## src/rtl/opcode_pkg.sv

```systemverilog
// Shared framing constants and FSM encoding for the nibble opcode generator and its decoder.
package opcode_pkg;

    localparam logic [15:0] OPC_PREAMBLE     = 16'h55D5;
    localparam int          OPC_PRE_NIBBLES  = 4;
    localparam int          OPC_NIBBLES      = 8;

    typedef enum logic [1:0] {
        ST_IDLE = 2'd0,
        ST_PRE  = 2'd1,
        ST_DATA = 2'd2,
        ST_GAP  = 2'd3
    } state_t;

endpackage

```

## src/rtl/opcode_gen_if.sv

```systemverilog
// Command-in / nibble-out bus of the opcode generator.
interface opcode_gen_if #(
    parameter int DIN_W  = 16,
    parameter int DOUT_W = 4
);
    logic [DIN_W-1:0]  din;
    logic              din_vld;
    logic              din_rdy;
    logic [DOUT_W-1:0] dout;
    logic              dout_vld;
    logic              busy;

    modport master (
        output din, din_vld,
        input  din_rdy, dout, dout_vld, busy
    );

    modport slave (
        input  din, din_vld,
        output din_rdy, dout, dout_vld, busy
    );
endinterface

```

## src/rtl/opcode_gen.sv

```systemverilog
// Serialises each accepted command as preamble + payload nibbles, PERIOD cycles per slot,
// followed by GAP idle slots; a one-entry holding buffer lets the next command queue up.
module opcode_gen
    import opcode_pkg::*;
#(
    parameter int          DIN_W    = 16,
    parameter int          DOUT_W   = 4,
    parameter logic [15:0] PREAMBLE = OPC_PREAMBLE,
    parameter int          PERIOD   = 1,
    parameter int          GAP      = 2
) (
    input  logic        clk,
    input  logic        rst,
    opcode_gen_if.slave bus
);

    localparam int         SR_W      = 16 + DIN_W;
    localparam logic [7:0] SLOT_LAST = 8'(PERIOD - 1);
    localparam logic [3:0] GAP_LAST  = 4'(GAP - 1);
    localparam logic [2:0] PRE_LAST  = 3'(OPC_PRE_NIBBLES - 1);
    localparam logic [2:0] NIB_LAST  = 3'(OPC_NIBBLES - 1);
    localparam bit         NO_GAP    = (GAP == 0);

    state_t            state, state_nxt;
    logic [7:0]        cnt0;
    logic [2:0]        cnt1;
    logic [3:0]        gcnt;
    logic [SR_W-1:0]   sr;
    logic [DIN_W-1:0]  hold_q;
    logic              hold_full;
    logic [DOUT_W-1:0] dout_q, dout_d;
    logic              dout_vld_q, dout_vld_d;

    logic              slot_end, frame_end, gap_end;
    logic              load_pt, load, accept, nib_step;
    logic [DIN_W-1:0]  load_data;

    assign accept    = bus.din_vld && !hold_full;
    assign slot_end  = (cnt0 == SLOT_LAST);
    assign frame_end = (state == ST_DATA) && slot_end && (cnt1 == NIB_LAST);
    assign gap_end   = (state == ST_GAP) && slot_end && (gcnt == GAP_LAST);
    assign load_data = hold_full ? hold_q : bus.din;

    // A new frame may start only at a frame boundary; the buffered command wins, otherwise
    // a command accepted in that very cycle bypasses the buffer.
    always_comb begin
        load_pt = 1'b0;
        case (state)
            ST_IDLE: load_pt = 1'b1;
            ST_DATA: load_pt = frame_end && NO_GAP;
            ST_GAP:  load_pt = gap_end;
            default: load_pt = 1'b0;
        endcase
        load = load_pt && (hold_full || accept);
    end

    always_ff @(posedge clk) begin
        if (rst) state <= ST_IDLE;
        else     state <= state_nxt;
    end

    always_comb begin
        state_nxt = state;
        case (state)
            ST_IDLE: if (load) state_nxt = ST_PRE;
            ST_PRE:  if (slot_end && cnt1 == PRE_LAST) state_nxt = ST_DATA;
            ST_DATA: begin
                if (frame_end) begin
                    if (!NO_GAP)   state_nxt = ST_GAP;
                    else if (load) state_nxt = ST_PRE;
                    else           state_nxt = ST_IDLE;
                end
            end
            ST_GAP:  if (gap_end) state_nxt = load ? ST_PRE : ST_IDLE;
            default: state_nxt = ST_IDLE;
        endcase
    end

    always_comb begin
        nib_step   = (state == ST_PRE || state == ST_DATA) && slot_end && !frame_end;
        dout_vld_d = load || nib_step;
        dout_d     = dout_q;
        if (load)          dout_d = PREAMBLE[15 -: DOUT_W];
        else if (nib_step) dout_d = sr[SR_W-1 -: DOUT_W];
    end

    always_ff @(posedge clk) begin
        if (rst) begin
            cnt0       <= '0;
            cnt1       <= '0;
            gcnt       <= '0;
            sr         <= '0;
            hold_q     <= '0;
            hold_full  <= 1'b0;
            dout_q     <= '0;
            dout_vld_q <= 1'b0;
        end else begin
            dout_q     <= dout_d;
            dout_vld_q <= dout_vld_d;

            // The first preamble nibble goes straight to dout; sr keeps the remaining nibbles.
            if (load) begin
                cnt0 <= '0;
                cnt1 <= '0;
                sr   <= {PREAMBLE[15-DOUT_W:0], load_data, {DOUT_W{1'b0}}};
            end else begin
                if (state == ST_IDLE || slot_end) cnt0 <= '0;
                else                              cnt0 <= cnt0 + 8'd1;
                if (nib_step || frame_end) cnt1 <= cnt1 + 3'd1;
                if (nib_step)              sr   <= sr << DOUT_W;
            end

            if (state_nxt != ST_GAP)            gcnt <= '0;
            else if (state == ST_GAP && slot_end) gcnt <= gcnt + 4'd1;

            if (load) begin
                hold_full <= 1'b0;
            end else if (accept) begin
                hold_q    <= bus.din;
                hold_full <= 1'b1;
            end
        end
    end

    assign bus.dout     = dout_q;
    assign bus.dout_vld = dout_vld_q;
    assign bus.din_rdy  = !hold_full;
    assign bus.busy     = (state != ST_IDLE);

endmodule
```

## src/flat_wrapper.sv

```systemverilog
// flat-port wrapper written by rule: the top's interface ports become plain ports
module opcode_gen_flat import opcode_pkg::*;
#(
    parameter int          DIN_W    = 16,
    parameter int          DOUT_W   = 4,
    parameter logic [15:0] PREAMBLE = OPC_PREAMBLE,
    parameter int          PERIOD   = 1,
    parameter int          GAP      = 2
)
  (clk, rst, bus_din, bus_din_vld, bus_din_rdy, bus_dout, bus_dout_vld, bus_busy);
  opcode_gen_if #(.DIN_W(DIN_W), .DOUT_W(DOUT_W)) bus_i ();
  input  logic clk;
  input  logic rst;
  input wire logic [$bits(bus_i.din)-1:0] bus_din;
  input wire logic [$bits(bus_i.din_vld)-1:0] bus_din_vld;
  output wire logic [$bits(bus_i.din_rdy)-1:0] bus_din_rdy;
  output wire logic [$bits(bus_i.dout)-1:0] bus_dout;
  output wire logic [$bits(bus_i.dout_vld)-1:0] bus_dout_vld;
  output wire logic [$bits(bus_i.busy)-1:0] bus_busy;
  assign bus_i.din = bus_din;
  assign bus_i.din_vld = bus_din_vld;
  assign bus_din_rdy = bus_i.din_rdy;
  assign bus_dout = bus_i.dout;
  assign bus_dout_vld = bus_i.dout_vld;
  assign bus_busy = bus_i.busy;
  opcode_gen #(.DIN_W(DIN_W), .DOUT_W(DOUT_W), .PREAMBLE(PREAMBLE), .PERIOD(PERIOD), .GAP(GAP)) u_core (.clk(clk), .rst(rst), .bus(bus_i));
endmodule
```

## config.mk

```make
export PLATFORM = asap7
export DESIGN_NAME = opcode_gen_flat
export DESIGN_NICKNAME = d
export VERILOG_FILES = /design/src/rtl/opcode_pkg.sv /design/src/rtl/opcode_gen_if.sv /design/src/rtl/opcode_gen.sv /design/src/flat_wrapper.sv
export SDC_FILE = /design/constraint.sdc
export NUM_CORES = 1
export LEC_CHECK = 0
export ABC_CLOCK_PERIOD_IN_PS = 450
export BUFFER_PORTS_ARGS = -buffer_cell BUFx4_ASAP7_75t_R
export CAP_MARGIN = 40
export CORE_MARGIN = 1.2
export CORE_UTILIZATION = 64
export CORNER = TC
export CTS_CLUSTER_SIZE = 10
export DETAILED_ROUTE_END_ITERATION = 10
export GPL_TIMING_DRIVEN = 0
export PLACE_DENSITY = 0.86
export SYNTH_ARGS = -nofsm -noshare
export SYNTH_HDL_FRONTEND = slang
export SYNTH_SLANG_ARGS = --single-unit
export TNS_END_PERCENT = 10
```

## constraint.sdc

```tcl
# times in ps, capacitances in fF
create_clock -name clk -period 450 [get_ports clk]
set_input_delay 135 -clock clk [delete_from_list [all_inputs] [get_ports clk]]
set_output_delay 135 -clock clk [all_outputs]
set_load 1 [all_outputs]
```

### Word-level counts from Yosys, hierarchy flattened

Index checks and enable logic that the tools add are counted.

| word-level totals | value |
|---|---|
| bits in registers | 67 |
| bits of input ports | 19 |
| word-level logic and storage cells | 58 |

| operators by class | value |
|---|---|
| add/sub/neg operators | 3 |
| equality and inequality tests | 7 |
| mux-type cells | 12 |
| bitwise operators | 1 |
| reductions and logical operators | 24 |

Operators with widths:

| cell | count |
|---|---|
| 31-bit 2-to-1 mux | 2 |
| 16-bit 2-to-1 mux | 1 |
| 1-bit logical AND | 9 |
| 8-bit by 1-bit adder with 8-bit output, second input constant | 1 |
| 8-bit zero test | 1 |
| 2-bit 2-to-1 mux | 4 |
| 2-bit one-hot mux with 4 select lines | 1 |
| 3-bit 2-to-1 mux | 2 |
| 1-bit logical OR | 5 |
| 4-bit by 1-bit adder with 4-bit output, second input constant | 1 |
| 2-bit == test, second input constant | 2 |
| 4-bit by 1-bit == test with 1-bit output, second input constant | 1 |
| 2-bit nonzero test | 2 |
| 2-bit OR reduction | 2 |
| 3-bit by 1-bit adder with 3-bit output, second input constant | 1 |
| 3-bit by 2-bit == test with 1-bit output, second input constant | 1 |
| 3-bit == test, second input constant | 1 |
| 3-bit OR reduction | 1 |
| 2-bit by 1-bit == test with 1-bit output, second input constant | 1 |
| 1-bit zero test | 2 |
| 2-bit zero test | 1 |
| 2-bit != test, second input constant | 1 |
| 1-bit one-hot mux with 2 select lines | 1 |
| 2-bit AND reduction | 1 |
| other kinds (2) | 2 |

### Depth between registers and ports, before layout

Gate-level depths: netlist of the first run.

| logic depth | value |
|---|---|
| word-level depth | 10 |
| mapped depth | 7 |
| mapped depth without buffers | 5 |

### Worst setup path before layout of the first run

OpenSTA, ideal clock, no wires.

| path | value |
|---|---|
| path kind | input to register |
| from | in rst |
| to | reg u_core.gcnt[0] |
| arrival time | 276.2 ps |
| required time | 429.6 ps |
| path slack | 153.5 ps |
| stages on the path | 6 |
| buffers on the path | 2 |
| path through | BUFx2 -> INVx1 -> BUFx2 -> OAI21x1 -> AOI211x1 -> AND3x1 |

| on the way | value |
|---|---|
| cells in the longest elaborated chain, start to end | 1 |

RTL lines:

| what | RTL line | source |
|---|---|---|
| from (decl) | flat_wrapper.sv:13 | `input logic rst;` |
| 2-bit OR reduction (no line) | - |  |
| to (signal assigned) | opcode_gen.sv:114 | `else if (state == ST_GAP && slot_end) gcnt <= gcnt + 4'd1;` |
| to (decl) | opcode_gen.sv:27 | `logic [3:0] gcnt;` |

No other way between the ends.
A chain may end at the register's enable or synchronous reset.

### Worst setup path in the final report of the first run

| path | value |
|---|---|
| from | reg u_core.state[1] |
| to | out bus_busy |

| on the way | value |
|---|---|
| cells in the longest elaborated chain, start to end | 1 |

RTL lines:

| what | RTL line | source |
|---|---|---|
| from (decl) | opcode_gen.sv:24 | `state_t state, state_nxt;` |
| from (signal assigned) | opcode_gen.sv:59 | `else state <= state_nxt;` |
| 2-bit nonzero test | opcode_gen.sv:128 | `assign bus.busy = (state != ST_IDLE);` |
| to (decl) | flat_wrapper.sv:19 | `output wire logic [$bits(bus_i.busy)-1:0] bus_busy;` |

No other way between the ends.

==> results.json, run 1 <==
{
  "drt_wl_total_um": 769,
  "fill_cells": 336,
  "hp-class": "register to register",
  "globalplace.congestion": 0.536,
  "num_rows": 30,
  "grt_pass1_wl_um": 1300,
  "syn_inst": 331,
  "regArea_sq_um": 19.5,
  "cp-start-kind": "register",
  "switchingPower_mw": 0.114,
  "fmax_mhz": 2710,
  "endpoint_kind": "primary output",
  "grt_pass1_vias": 2959,
  "synth_nets": 350,
  "antenna_left": 0,
  "start_util_pct": 66.9,
  "viasPerCell": 7.07,
  "wl_per_cell_um": 1.78,
  "hold_buffers": 0,
  "fin_crit_sh_pct": 82.0,
  "path_max_fanout": 7,
  "multi_input_area_sq_um": 22.7,
  "drc_errors": 0,
  "intPower_mw": 0.360,
  "grt.total_usage_pct": 8.65,
  "drive_above_1_share_pct": 36.4,
  "place_area_sq_um": 49.6,
  "switching_share_pct": 24.0,
  "netlist_area_sq_um": 45.4,
  "m4_length_um": 76,
  "power_frac_comb_pct": 17.0,
  "ys_ff_latch": 67,
  "postCtsSetupBuffers": 0,
  "pwr-share-seq_pct": 43.1,
  "routed.top_layer": "M5",
  "coreArea_sq_um": 67.8,
  "syn_to_final_growth_pct": 15.4,
  "nNetsFinal": 385,
  "relSlewSlack_pct": 79.7,
  "clkSinkCount": 67,
  "drt-pass1-iter-count": 3,
  "route.m3.wl_um": 361,
  "ys_warn_count": 1,
  "finalHoldViolations": 0,
  "cts_resized": 0,
  "syn_area_per_cell_sq_um": 0.137,
  "dieArea_sq_um": 117,
  "clock_latency_ps": 64,
  "ir_drop_mv": 3.29,
  "holdWs_ps": 64.1,
  "min_period_ps": 369,
  "status": "finished, final reports clean",
  "finalSetupTns_ps": 0,
  "antenna_cells": 0,
  "drv_slew": 0,
  "fin_worst_skew_ps": 6.14,
  "setup_viol": 0,
  "required_ps": 315,
  "crit_type": "register to primary output",
  "cts_buffers": 9,
  "arrival_ps": 234,
  "vias": 3048,
  "dpl.hpwl_um": 561,
  "tightestPinTransition_ps": 64.9,
  "p_leak_nw": 46.2,
  "fp.dieW_um": 10.8,
  "cts_buffer_depth": 2,
  "die_h_um": 10.8,
  "clock-root-buffer": "BUFx2",
  "pwr-share-clk_pct": 39.9,
  "wl_m2_um": 306,
  "grt_start_max_net_pins": 13,
  "cts_tree": "built",
  "boundaryPins": 26,
  "p_per_area_mw_per_mm2": 9050,
  "maxCapViolCount": 0,
  "ys_seq_area_share_pct": 43.1,
  "gr-total-overflow": 0,
  "drtIter0Drc": 73,
  "yosysUniqueCellTypes": 30,
  "clk_pin_slew_worst_paths_ps": 38,
  "rsz0062_at_grt": "no",
  "io_buffers": 24,
  "h-tree-depth": 3,
  "final_cell_area_sq_um": 52.4
}
==> flip-flops by register name, summed over array words and instances (netlist names) <==
name / count
u_core.cnt1: 3
u_core.bus.dout: 4
u_core.state: 2
u_core.hold_full: 1
u_core.gcnt: 4
u_core.cnt0: 8
u_core.sr: 28
u_core.hold_q: 16
u_core.bus.dout_vld: 1
==> stage by stage <==
step | util, % | std cells | power, mW | setup slack (ps)
5_1_grt | 77.2 | 431 | 0.485 | 72.3
3_5_place_dp | 73.1 | 415 | 0.292 | 131
2_1_floorplan | - | 331 | 0.277 | 153
3_3_place_gp | 73.1 | 415 | 0.291 | 132
6_report | 77.2 | 431 | 0.474 | 80.8
4_1_cts | 77.2 | 431 | 0.474 | 81.7
==> cells in the mapped netlist (all sizes together) <==
| cell type | count | area (sq um) |
|---|---|---|
| DFFHQN | 67 | 19.5 |
| NAND2 | 50 | 4.37 |
| OA211 | 34 | 3.97 |
| BUF | 22 | 2.20 |
| AND2 | 21 | 1.95 |
| INV | 21 | 0.919 |
| NOR2 | 20 | 1.75 |
| AND3 | 18 | 1.57 |
| AO21 | 13 | 1.14 |
| AO32 | 11 | 1.28 |
| AOI21 | 11 | 1.28 |
| AO221 | 8 | 1.18 |
| OR3 | 7 | 0.612 |
| OA21 | 5 | 0.510 |
| XOR2 | 5 | 0.802 |
| OAI21 | 4 | 0.467 |
| OR4 | 4 | 0.423 |
| AND4 | 3 | 0.321 |
| OR2 | 2 | 0.175 |
| AND5 | 1 | 0.292 |
| AOI211 | 1 | 0.175 |
| OA22 | 1 | 0.146 |
| OR5 | 1 | 0.117 |
| XNOR2 | 1 | 0.160 |
==> cell type report <==
| class | count | area share [%] |
|---|---|---|
| Multi-Input combinational cell | 221 | 43.4 |
| Sequential cell | 67 | 37.3 |
| Clock buffer | 15 | 5.21 |
| Timing Repair Buffer | 24 | 4.68 |
| Buffer | 22 | 4.20 |
| Tap cell | 60 | 3.34 |
| Inverter | 21 | 1.75 |
| Clock inverter | 1 | 0.139 |
==> critical path, cell delays in order (launching register included) <==
cell and delay, ps:
DFFHQNx1 83, AND2x2 39, INVx1 17, BUFx4 30
==> power groups by stage <==
stage / clock network (mW) / logic, mW / registers [mW]
after floorplan: 0 / 0.0662 / 0.211
after global placement: 0 / 0.0798 / 0.212
after detailed placement: 0 / 0.0805 / 0.212
after CTS: 0.189 / 0.0809 / 0.204
after global routing: 0.195 / 0.0850 / 0.205
final: 0.189 / 0.0808 / 0.204
==> layout by cell type, fill, tap and decap left out, drive strengths merged, types with 2 or more instances in the layout <==
cell type,instances
AND2,21
AND3,18
AND4,3
AO21,13
AO221,8
AO32,11
AOI21,11
BUF,61
DFFHQN,67
INV,22
NAND2,50
NOR2,20
OA21,5
OA211,34
OAI21,4
OR2,2
OR3,7
OR4,4
XOR2,5
==> per-layer routing <==
layer	vias to the layer above	global-route usage [%]
M2	1637	20.4
M4	27	2.37
M6	0	0
M7	-	0
M1	1230	-
M3	154	16.4
M5	0	3.01
==> final timing paths <==
| check | depth (start not counted) | from | slack [ps] | end |
|---|---|---|---|---|
| min reg2reg | 2 | u_core.sr[24] | 64 | u_core.sr[28] |
| max | 3 | u_core.state[1] | 81 | bus_busy |
| min | 2 | u_core.sr[24] | 64 | u_core.sr[28] |
| max reg2reg | 6 | u_core.state[1] | 154 | u_core.sr[11] |
==> cells by family after synthesis <==
| group | count (synthesis) | synth area share [%] |
|---|---|---|
| compound gates | 88 | 22.4 |
| xor+xnor | 6 | 2.12 |
| buf+inv | 43 | 6.88 |
| flops | 67 | 43.1 |
| simple gates | 127 | 25.6 |
(Power assumes the default switching activity.)
==> inputs of run 2 (changes only) <==
- ABC_AREA: unset -> 1
- ABC_CLOCK_PERIOD_IN_PS: 450 -> 360
- CORE_UTILIZATION: 64 -> 61
- PLACE_DENSITY: 0.86 -> 0.82
- clock period: 450 -> 360 ps (I/O delays scaled with it)
==> results.json, run 2 <==
{
  "status": "finished, final reports clean",
  "drc_errors": 0,
  "place_area_sq_um": 56.0,
  "start_util_pct": 63.5,
  "power_frac_comb_pct": 20.8,
  "top_regs": "u_core.sr: 28 flops, u_core.hold_q: 16 flops, u_core.cnt0: 8 flops",
  "total_power_mw": 0.509,
  "antenna_cells": 0,
  "synth-simple-area-share_pct": 28.5,
  "fin_crit_sh_pct": 95.9,
  "grt_start_max_net_pins": 12,
  "critical_path.cell_chain": "NOR2x1, INVx1, NAND2x2, NOR2x2, NAND2x2, INVx4, AOI21x1, BUFx3, NAND2x1, AOI21x1",
  "ys_ff_latch": 67,
  "cts_buffer_depth": 2,
  "clk_pin_slew_worst_paths_ps": 35,
  "drt-pass1-iter-count": 3,
  "final_cell_area_sq_um": 58.0,
  "holdWs_ps": 60.0,
  "fin_worst_skew_ps": 6.38,
  "synth_compound_area_share_pct": 23.9,
  "yosysTopAreaCellShare_pct": 37.8,
  "synth_adder_area_share_pct": 0,
  "p_leak_nw": 48.7,
  "dieArea_sq_um": 135,
  "io_buffers": 24,
  "critical-path-max-stage-delay_ps": 80,
  "cp_slowest_cell": "DFFHQNx2",
  "switchingPower_mw": 0.152,
  "ys_seq_area_share_pct": 37.8,
  "cp-start-kind": "register",
  "fmax_mhz": 2900,
  "synth_common_cells": "DFFHQNx1, NOR2x1, AOI21x1, INVx1, AO21x1",
  "arrival_ps": 393,
  "clkSinkCount": 67,
  "synth.most_common_cell": "DFFHQNx1",
  "crit_type": "register to register",
  "synth_xor_area_share_pct": 1.55,
  "drive_above_1_share_pct": 23.4,
  "setup_viol": 0,
  "min_period_ps": 345,
  "switching_share_pct": 29.9,
  "clock_latency_ps": 64,
  "wl_per_cell_um": 1.58,
  "syn_area_per_cell_sq_um": 0.124,
  "final_cell_mix": "DFFHQNx1, NOR2x1, AOI21x1",
  "finalHoldViolations": 0,
  "clock-root-buffer": "BUFx2",
  "fill_cells": 468,
  "path_max_fanout": 8,
  "endpoint_kind": "register",
  "viasPerCell": 6.37,
  "boundaryPins": 26,
  "required_ps": 407,
  "synth.largest_area_cell": "DFFHQNx1",
  "globalplace.congestion": 0.539,
  "drtIter0Drc": 77,
  "yosysUniqueCellTypes": 25,
  "ys.flop_type": "DFFHQNx1",
  "grt_pass1_wl_um": 1430,
  "hold_buffers": 0,
  "top_register": "u_core.sr",
  "synth_nets": 434,
  "pwr-share-seq_pct": 47.9,
  "synth_area_leaders": "DFFHQNx1, AOI21x1, NOR2x1",
  "h-tree-depth": 3,
  "num_rows": 33,
  "coreArea_sq_um": 81.3,
  "synth_comb_area_leader": "simple AND/OR/NAND/NOR gates",
  "nNetsFinal": 472,
  "ys_warn_count": 1,
  "drt_wl_total_um": 830,
  "largest_reg_flops": 28,
  "antenna_left": 0,
  "netlist_area_sq_um": 51.6,
  "grt.total_usage_pct": 7.99,
  "p_per_area_mw_per_mm2": 8780,
  "drv_slew": 0,
  "hp-class": "register to register",
  "die_h_um": 11.6,
  "rsz0062_at_grt": "no",
  "maxCapViolCount": 0,
  "relSlewSlack_pct": 67.5,
  "synthArstFlopShare_pct": 0,
  "multi_input_area_sq_um": 27.9,
  "syn_inst": 415,
  "tightestPinTransition_ps": 104,
  "final_common_cell": "DFFHQNx1",
  "dpl.hpwl_um": 618,
  "crit_buf_inv": 3,
  "gr-total-overflow": 0,
  "cts_buffers": 9,
  "pwr-share-clk_pct": 31.3,
  "cts_tree": "built",
  "crit_family": "simple AND/OR/NAND/NOR gates",
  "fp.dieW_um": 11.6,
  "regArea_sq_um": 19.6,
  "intPower_mw": 0.357,
  "vias": 3338,
  "grt_pass1_vias": 3218,
  "syn_to_final_growth_pct": 12.4,
  "ir_drop_mv": 3.06
}
-- run 2: layout make-up --
cell class / instances / area share (%)
plain buffers: 21 / 2.99
clock buffers: 14 / 2.76
clock inverters: 2 / 0.251
inverters: 56 / 4.32
multi-input cells: 271 / 48.0
flip-flops and latches: 67 / 33.7
well taps: 66 / 3.32
repair buffers: 27 / 4.67
-- run 2: kinds of logic (layout without fill, tap and decap cells) --
family | Yosys count | in the layout
simple gates | 149 | 149
xor+xnor | 5 | 5
compound gates | 117 | 117
buf+inv | 77 | 120
flops | 67 | 67
-- run 2: power groups by stage --
stage	Combinational, mW	Sequential [mW]	Clock (mW)
after global routing	0.111	0.245	0.166
after CTS	0.106	0.244	0.159
after detailed placement	0.105	0.254	0
after global placement	0.104	0.254	0
after floorplan	0.0871	0.253	0
final	0.106	0.244	0.159
-- run 2: metrics by stage --
step | TNS [ps] | cells | util (%) | worst slack [ps]
2_1_floorplan | 0 | 415 | - | 18.5
3_3_place_gp | -69.8 | 505 | 68.9 | -8.50
3_5_place_dp | -97.0 | 505 | 68.9 | -12.2
4_1_cts | 0 | 522 | 71.1 | 14.9
5_1_grt | 0 | 524 | 71.4 | 0.687
6_report | 0 | 524 | 71.4 | 14.8
-- run 2: final timing paths --
| kind | startpoint | to | slack, ps | cells after the start |
|---|---|---|---|---|
| worst max-delay path | u_core.state[1] | u_core.sr[14] | 15 | 10 |
| worst min-delay path | u_core.cnt0[7] | u_core.cnt0[7] | 60 | 1 |
| worst max register to register | u_core.state[1] | u_core.sr[14] | 15 | 10 |
| worst min register to register | u_core.cnt0[7] | u_core.cnt0[7] | 60 | 1 |
-- run 2: what timing repair did --
action,CTS,global route
endpoints found under the hold margin,0,0
endpoints found under the setup margin,9,2
setup buffers,1,2
gates resized for setup,0,1
-- run 2: routing by layer --
metal | routed length, um | part of all wire [%] | up-vias | GRT usage [%]
M2 | 352 | 42 | 1794 | 18.6
M1 | - | - | 1407 | -
M3 | 404 | 49 | 113 | 15.7
M4 | 52 | 6.3 | 24 | 2.24
M5 | 19 | 2.3 | 0 | 2.49
M6 | 0 | 0 | 0 | 0
M7 | 0 | 0 | - | 0
==> inputs of run 3 (changes only) <==
- CORE_MARGIN: 1.2 -> 0.75
==> results.json, run 3 (same netlist as run 2, synthesis figures left out) <==
{
  "globalplace.congestion": 0.537,
  "multi_input_area_sq_um": 27.9,
  "cp-start-kind": "register",
  "grt_pass1_wl_um": 1410,
  "crit_family": "simple AND/OR/NAND/NOR gates",
  "cp_slowest_cell": "DFFHQNx1",
  "syn_to_final_growth_pct": 13.6,
  "cts_buffers": 9,
  "clk_pin_slew_worst_paths_ps": 34,
  "cts_tree": "built",
  "pwr-share-seq_pct": 50.2,
  "drive_above_1_share_pct": 25.0,
  "regArea_sq_um": 19.6,
  "min_period_ps": 334,
  "coreArea_sq_um": 81.8,
  "power_frac_comb_pct": 22.5,
  "top_regs": "u_core.sr: 28 flops, u_core.hold_q: 16 flops, u_core.cnt0: 8 flops",
  "nNetsFinal": 483,
  "switchingPower_mw": 0.148,
  "arrival_ps": 381,
  "num_rows": 33,
  "critPathMostFrequentCell": "NAND2x2",
  "finalHoldViolations": 0,
  "fin_crit_sh_pct": 92.7,
  "clkSinkCount": 67,
  "gr-total-overflow": 0,
  "crit_type": "register to register",
  "holdWs_ps": 59.7,
  "required_ps": 407,
  "crit_buf_inv": 2,
  "total_power_mw": 0.487,
  "grt.total_usage_pct": 9.80,
  "boundaryPins": 26,
  "critical-path-max-stage-delay_ps": 75,
  "grt_pass1_vias": 3217,
  "fin_cells": 534,
  "fp.dieW_um": 10.7,
  "setup_viol": 0,
  "final_cell_mix": "DFFHQNx1, NOR2x1, AOI21x1",
  "grt_start_max_net_pins": 11,
  "ir_drop_mv": 2.44,
  "cts_buffer_depth": 2,
  "fmax_mhz": 3000,
  "drt-pass1-iter-count": 2,
  "intPower_mw": 0.339,
  "tightestPinTransition_ps": 109,
  "relSlewSlack_pct": 65.9,
  "endpoint_kind": "register",
  "pwr-share-clk_pct": 27.3,
  "dieArea_sq_um": 115,
  "io_buffers": 24,
  "drc_errors": 0,
  "maxCapViolCount": 0,
  "status": "finished, final reports clean",
  "final_common_cell": "DFFHQNx1",
  "h-tree-depth": 3,
  "m4_length_um": 57,
  "vias": 3381,
  "dpl.hpwl_um": 601,
  "wl_per_cell_um": 1.57,
  "largest_reg_flops": 28,
  "clock-root-buffer": "BUFx2",
  "fin_util_pct": 71.7,
  "rsz0062_at_grt": "no",
  "viasPerCell": 6.33,
  "critical_path.cell_chain": "NAND2x2, NOR2x2, NAND2x2, NOR2x2, NAND2x2, INVx4, AOI21x1, BUFx12f, NAND2x2, AOI21x1",
  "p_per_area_mw_per_mm2": 8300,
  "path_max_fanout": 10,
  "switching_share_pct": 30.4,
  "drt_wl_total_um": 839,
  "p_leak_nw": 49.9,
  "drtIter0Drc": 57,
  "die_h_um": 10.7,
  "fin_worst_skew_ps": 6.83,
  "start_util_pct": 63.1,
  "antenna_left": 0,
  "route.m3.wl_um": 413,
  "fill_cells": 460,
  "place_inst": 505,
  "top_register": "u_core.sr",
  "clock_latency_ps": 64,
  "antenna_cells": 0,
  "wl_m2_um": 346,
  "drv_slew": 0,
  "hp-class": "register to register"
}
## run 3: changes by cell type in the layout (fill, tap and decap cells not counted), sizes merged
cell  delta
BUF     +11
INV      -1
## run 3: power by group through the flow
| stage | clock network (mW) | logic [mW] | registers (mW) |
|---|---|---|---|
| after global routing | 0.141 | 0.115 | 0.245 |
| after detailed placement | 0 | 0.105 | 0.254 |
| after global placement | 0 | 0.104 | 0.254 |
| after floorplan | 0 | 0.0871 | 0.253 |
| final | 0.133 | 0.110 | 0.244 |
| after CTS | 0.133 | 0.107 | 0.244 |
## run 3: final cells by class
type                            instances  area share, %
Timing Repair Buffer                   38           6.36
Clock inverter                          1          0.124
Clock buffer                           14           2.19
Multi-Input combinational cell        271           47.5
Tap cell                               66           3.28
Buffer                                 21           2.96
Inverter                               56           4.27
Sequential cell                        67           33.3
## run 3: path summary, 6_finish.rpt
kind                                     start  slack [ps]        endpoint  depth (start not counted)
worst min register to register  u_core.cnt1[1]          60  u_core.cnt1[1]                          1
worst min-delay path            u_core.cnt1[1]          60  u_core.cnt1[1]                          1
worst max register to register  u_core.cnt0[3]          26    u_core.sr[4]                         10
worst max-delay path            u_core.cnt0[3]          26    u_core.sr[4]                         10
## run 3: repair_timing
item	4_1_cts	5_1_grt
setup buffers	1	13
resized for setup	0	1
pin swaps	0	2
setup endpoints to repair	9	18
gates cloned	0	0
hold buffers	0	0
## run 3: through the flow
stage	TNS [ps]	worst slack, ps	cell area, sq um
3_5_place_dp	-103	-11.8	56.0
2_1_floorplan	0	18.5	51.6
5_1_grt	0	13.0	58.7
3_3_place_gp	-80.3	-9.29	56.0
4_1_cts	0	8.05	57.5
6_report	0	26.1	58.7
## run 3: per-layer routing
metal | part of all wire [%] | vias up | global-route usage (%)
M2 | 41 | 1793 | 23.0
M3 | 49 | 139 | 19.1
M5 | 2.6 | 0 | 3.42
M7 | 0 | - | 0
M1 | - | 1428 | -
M4 | 6.8 | 21 | 2.27
M6 | 0 | 0 | 0
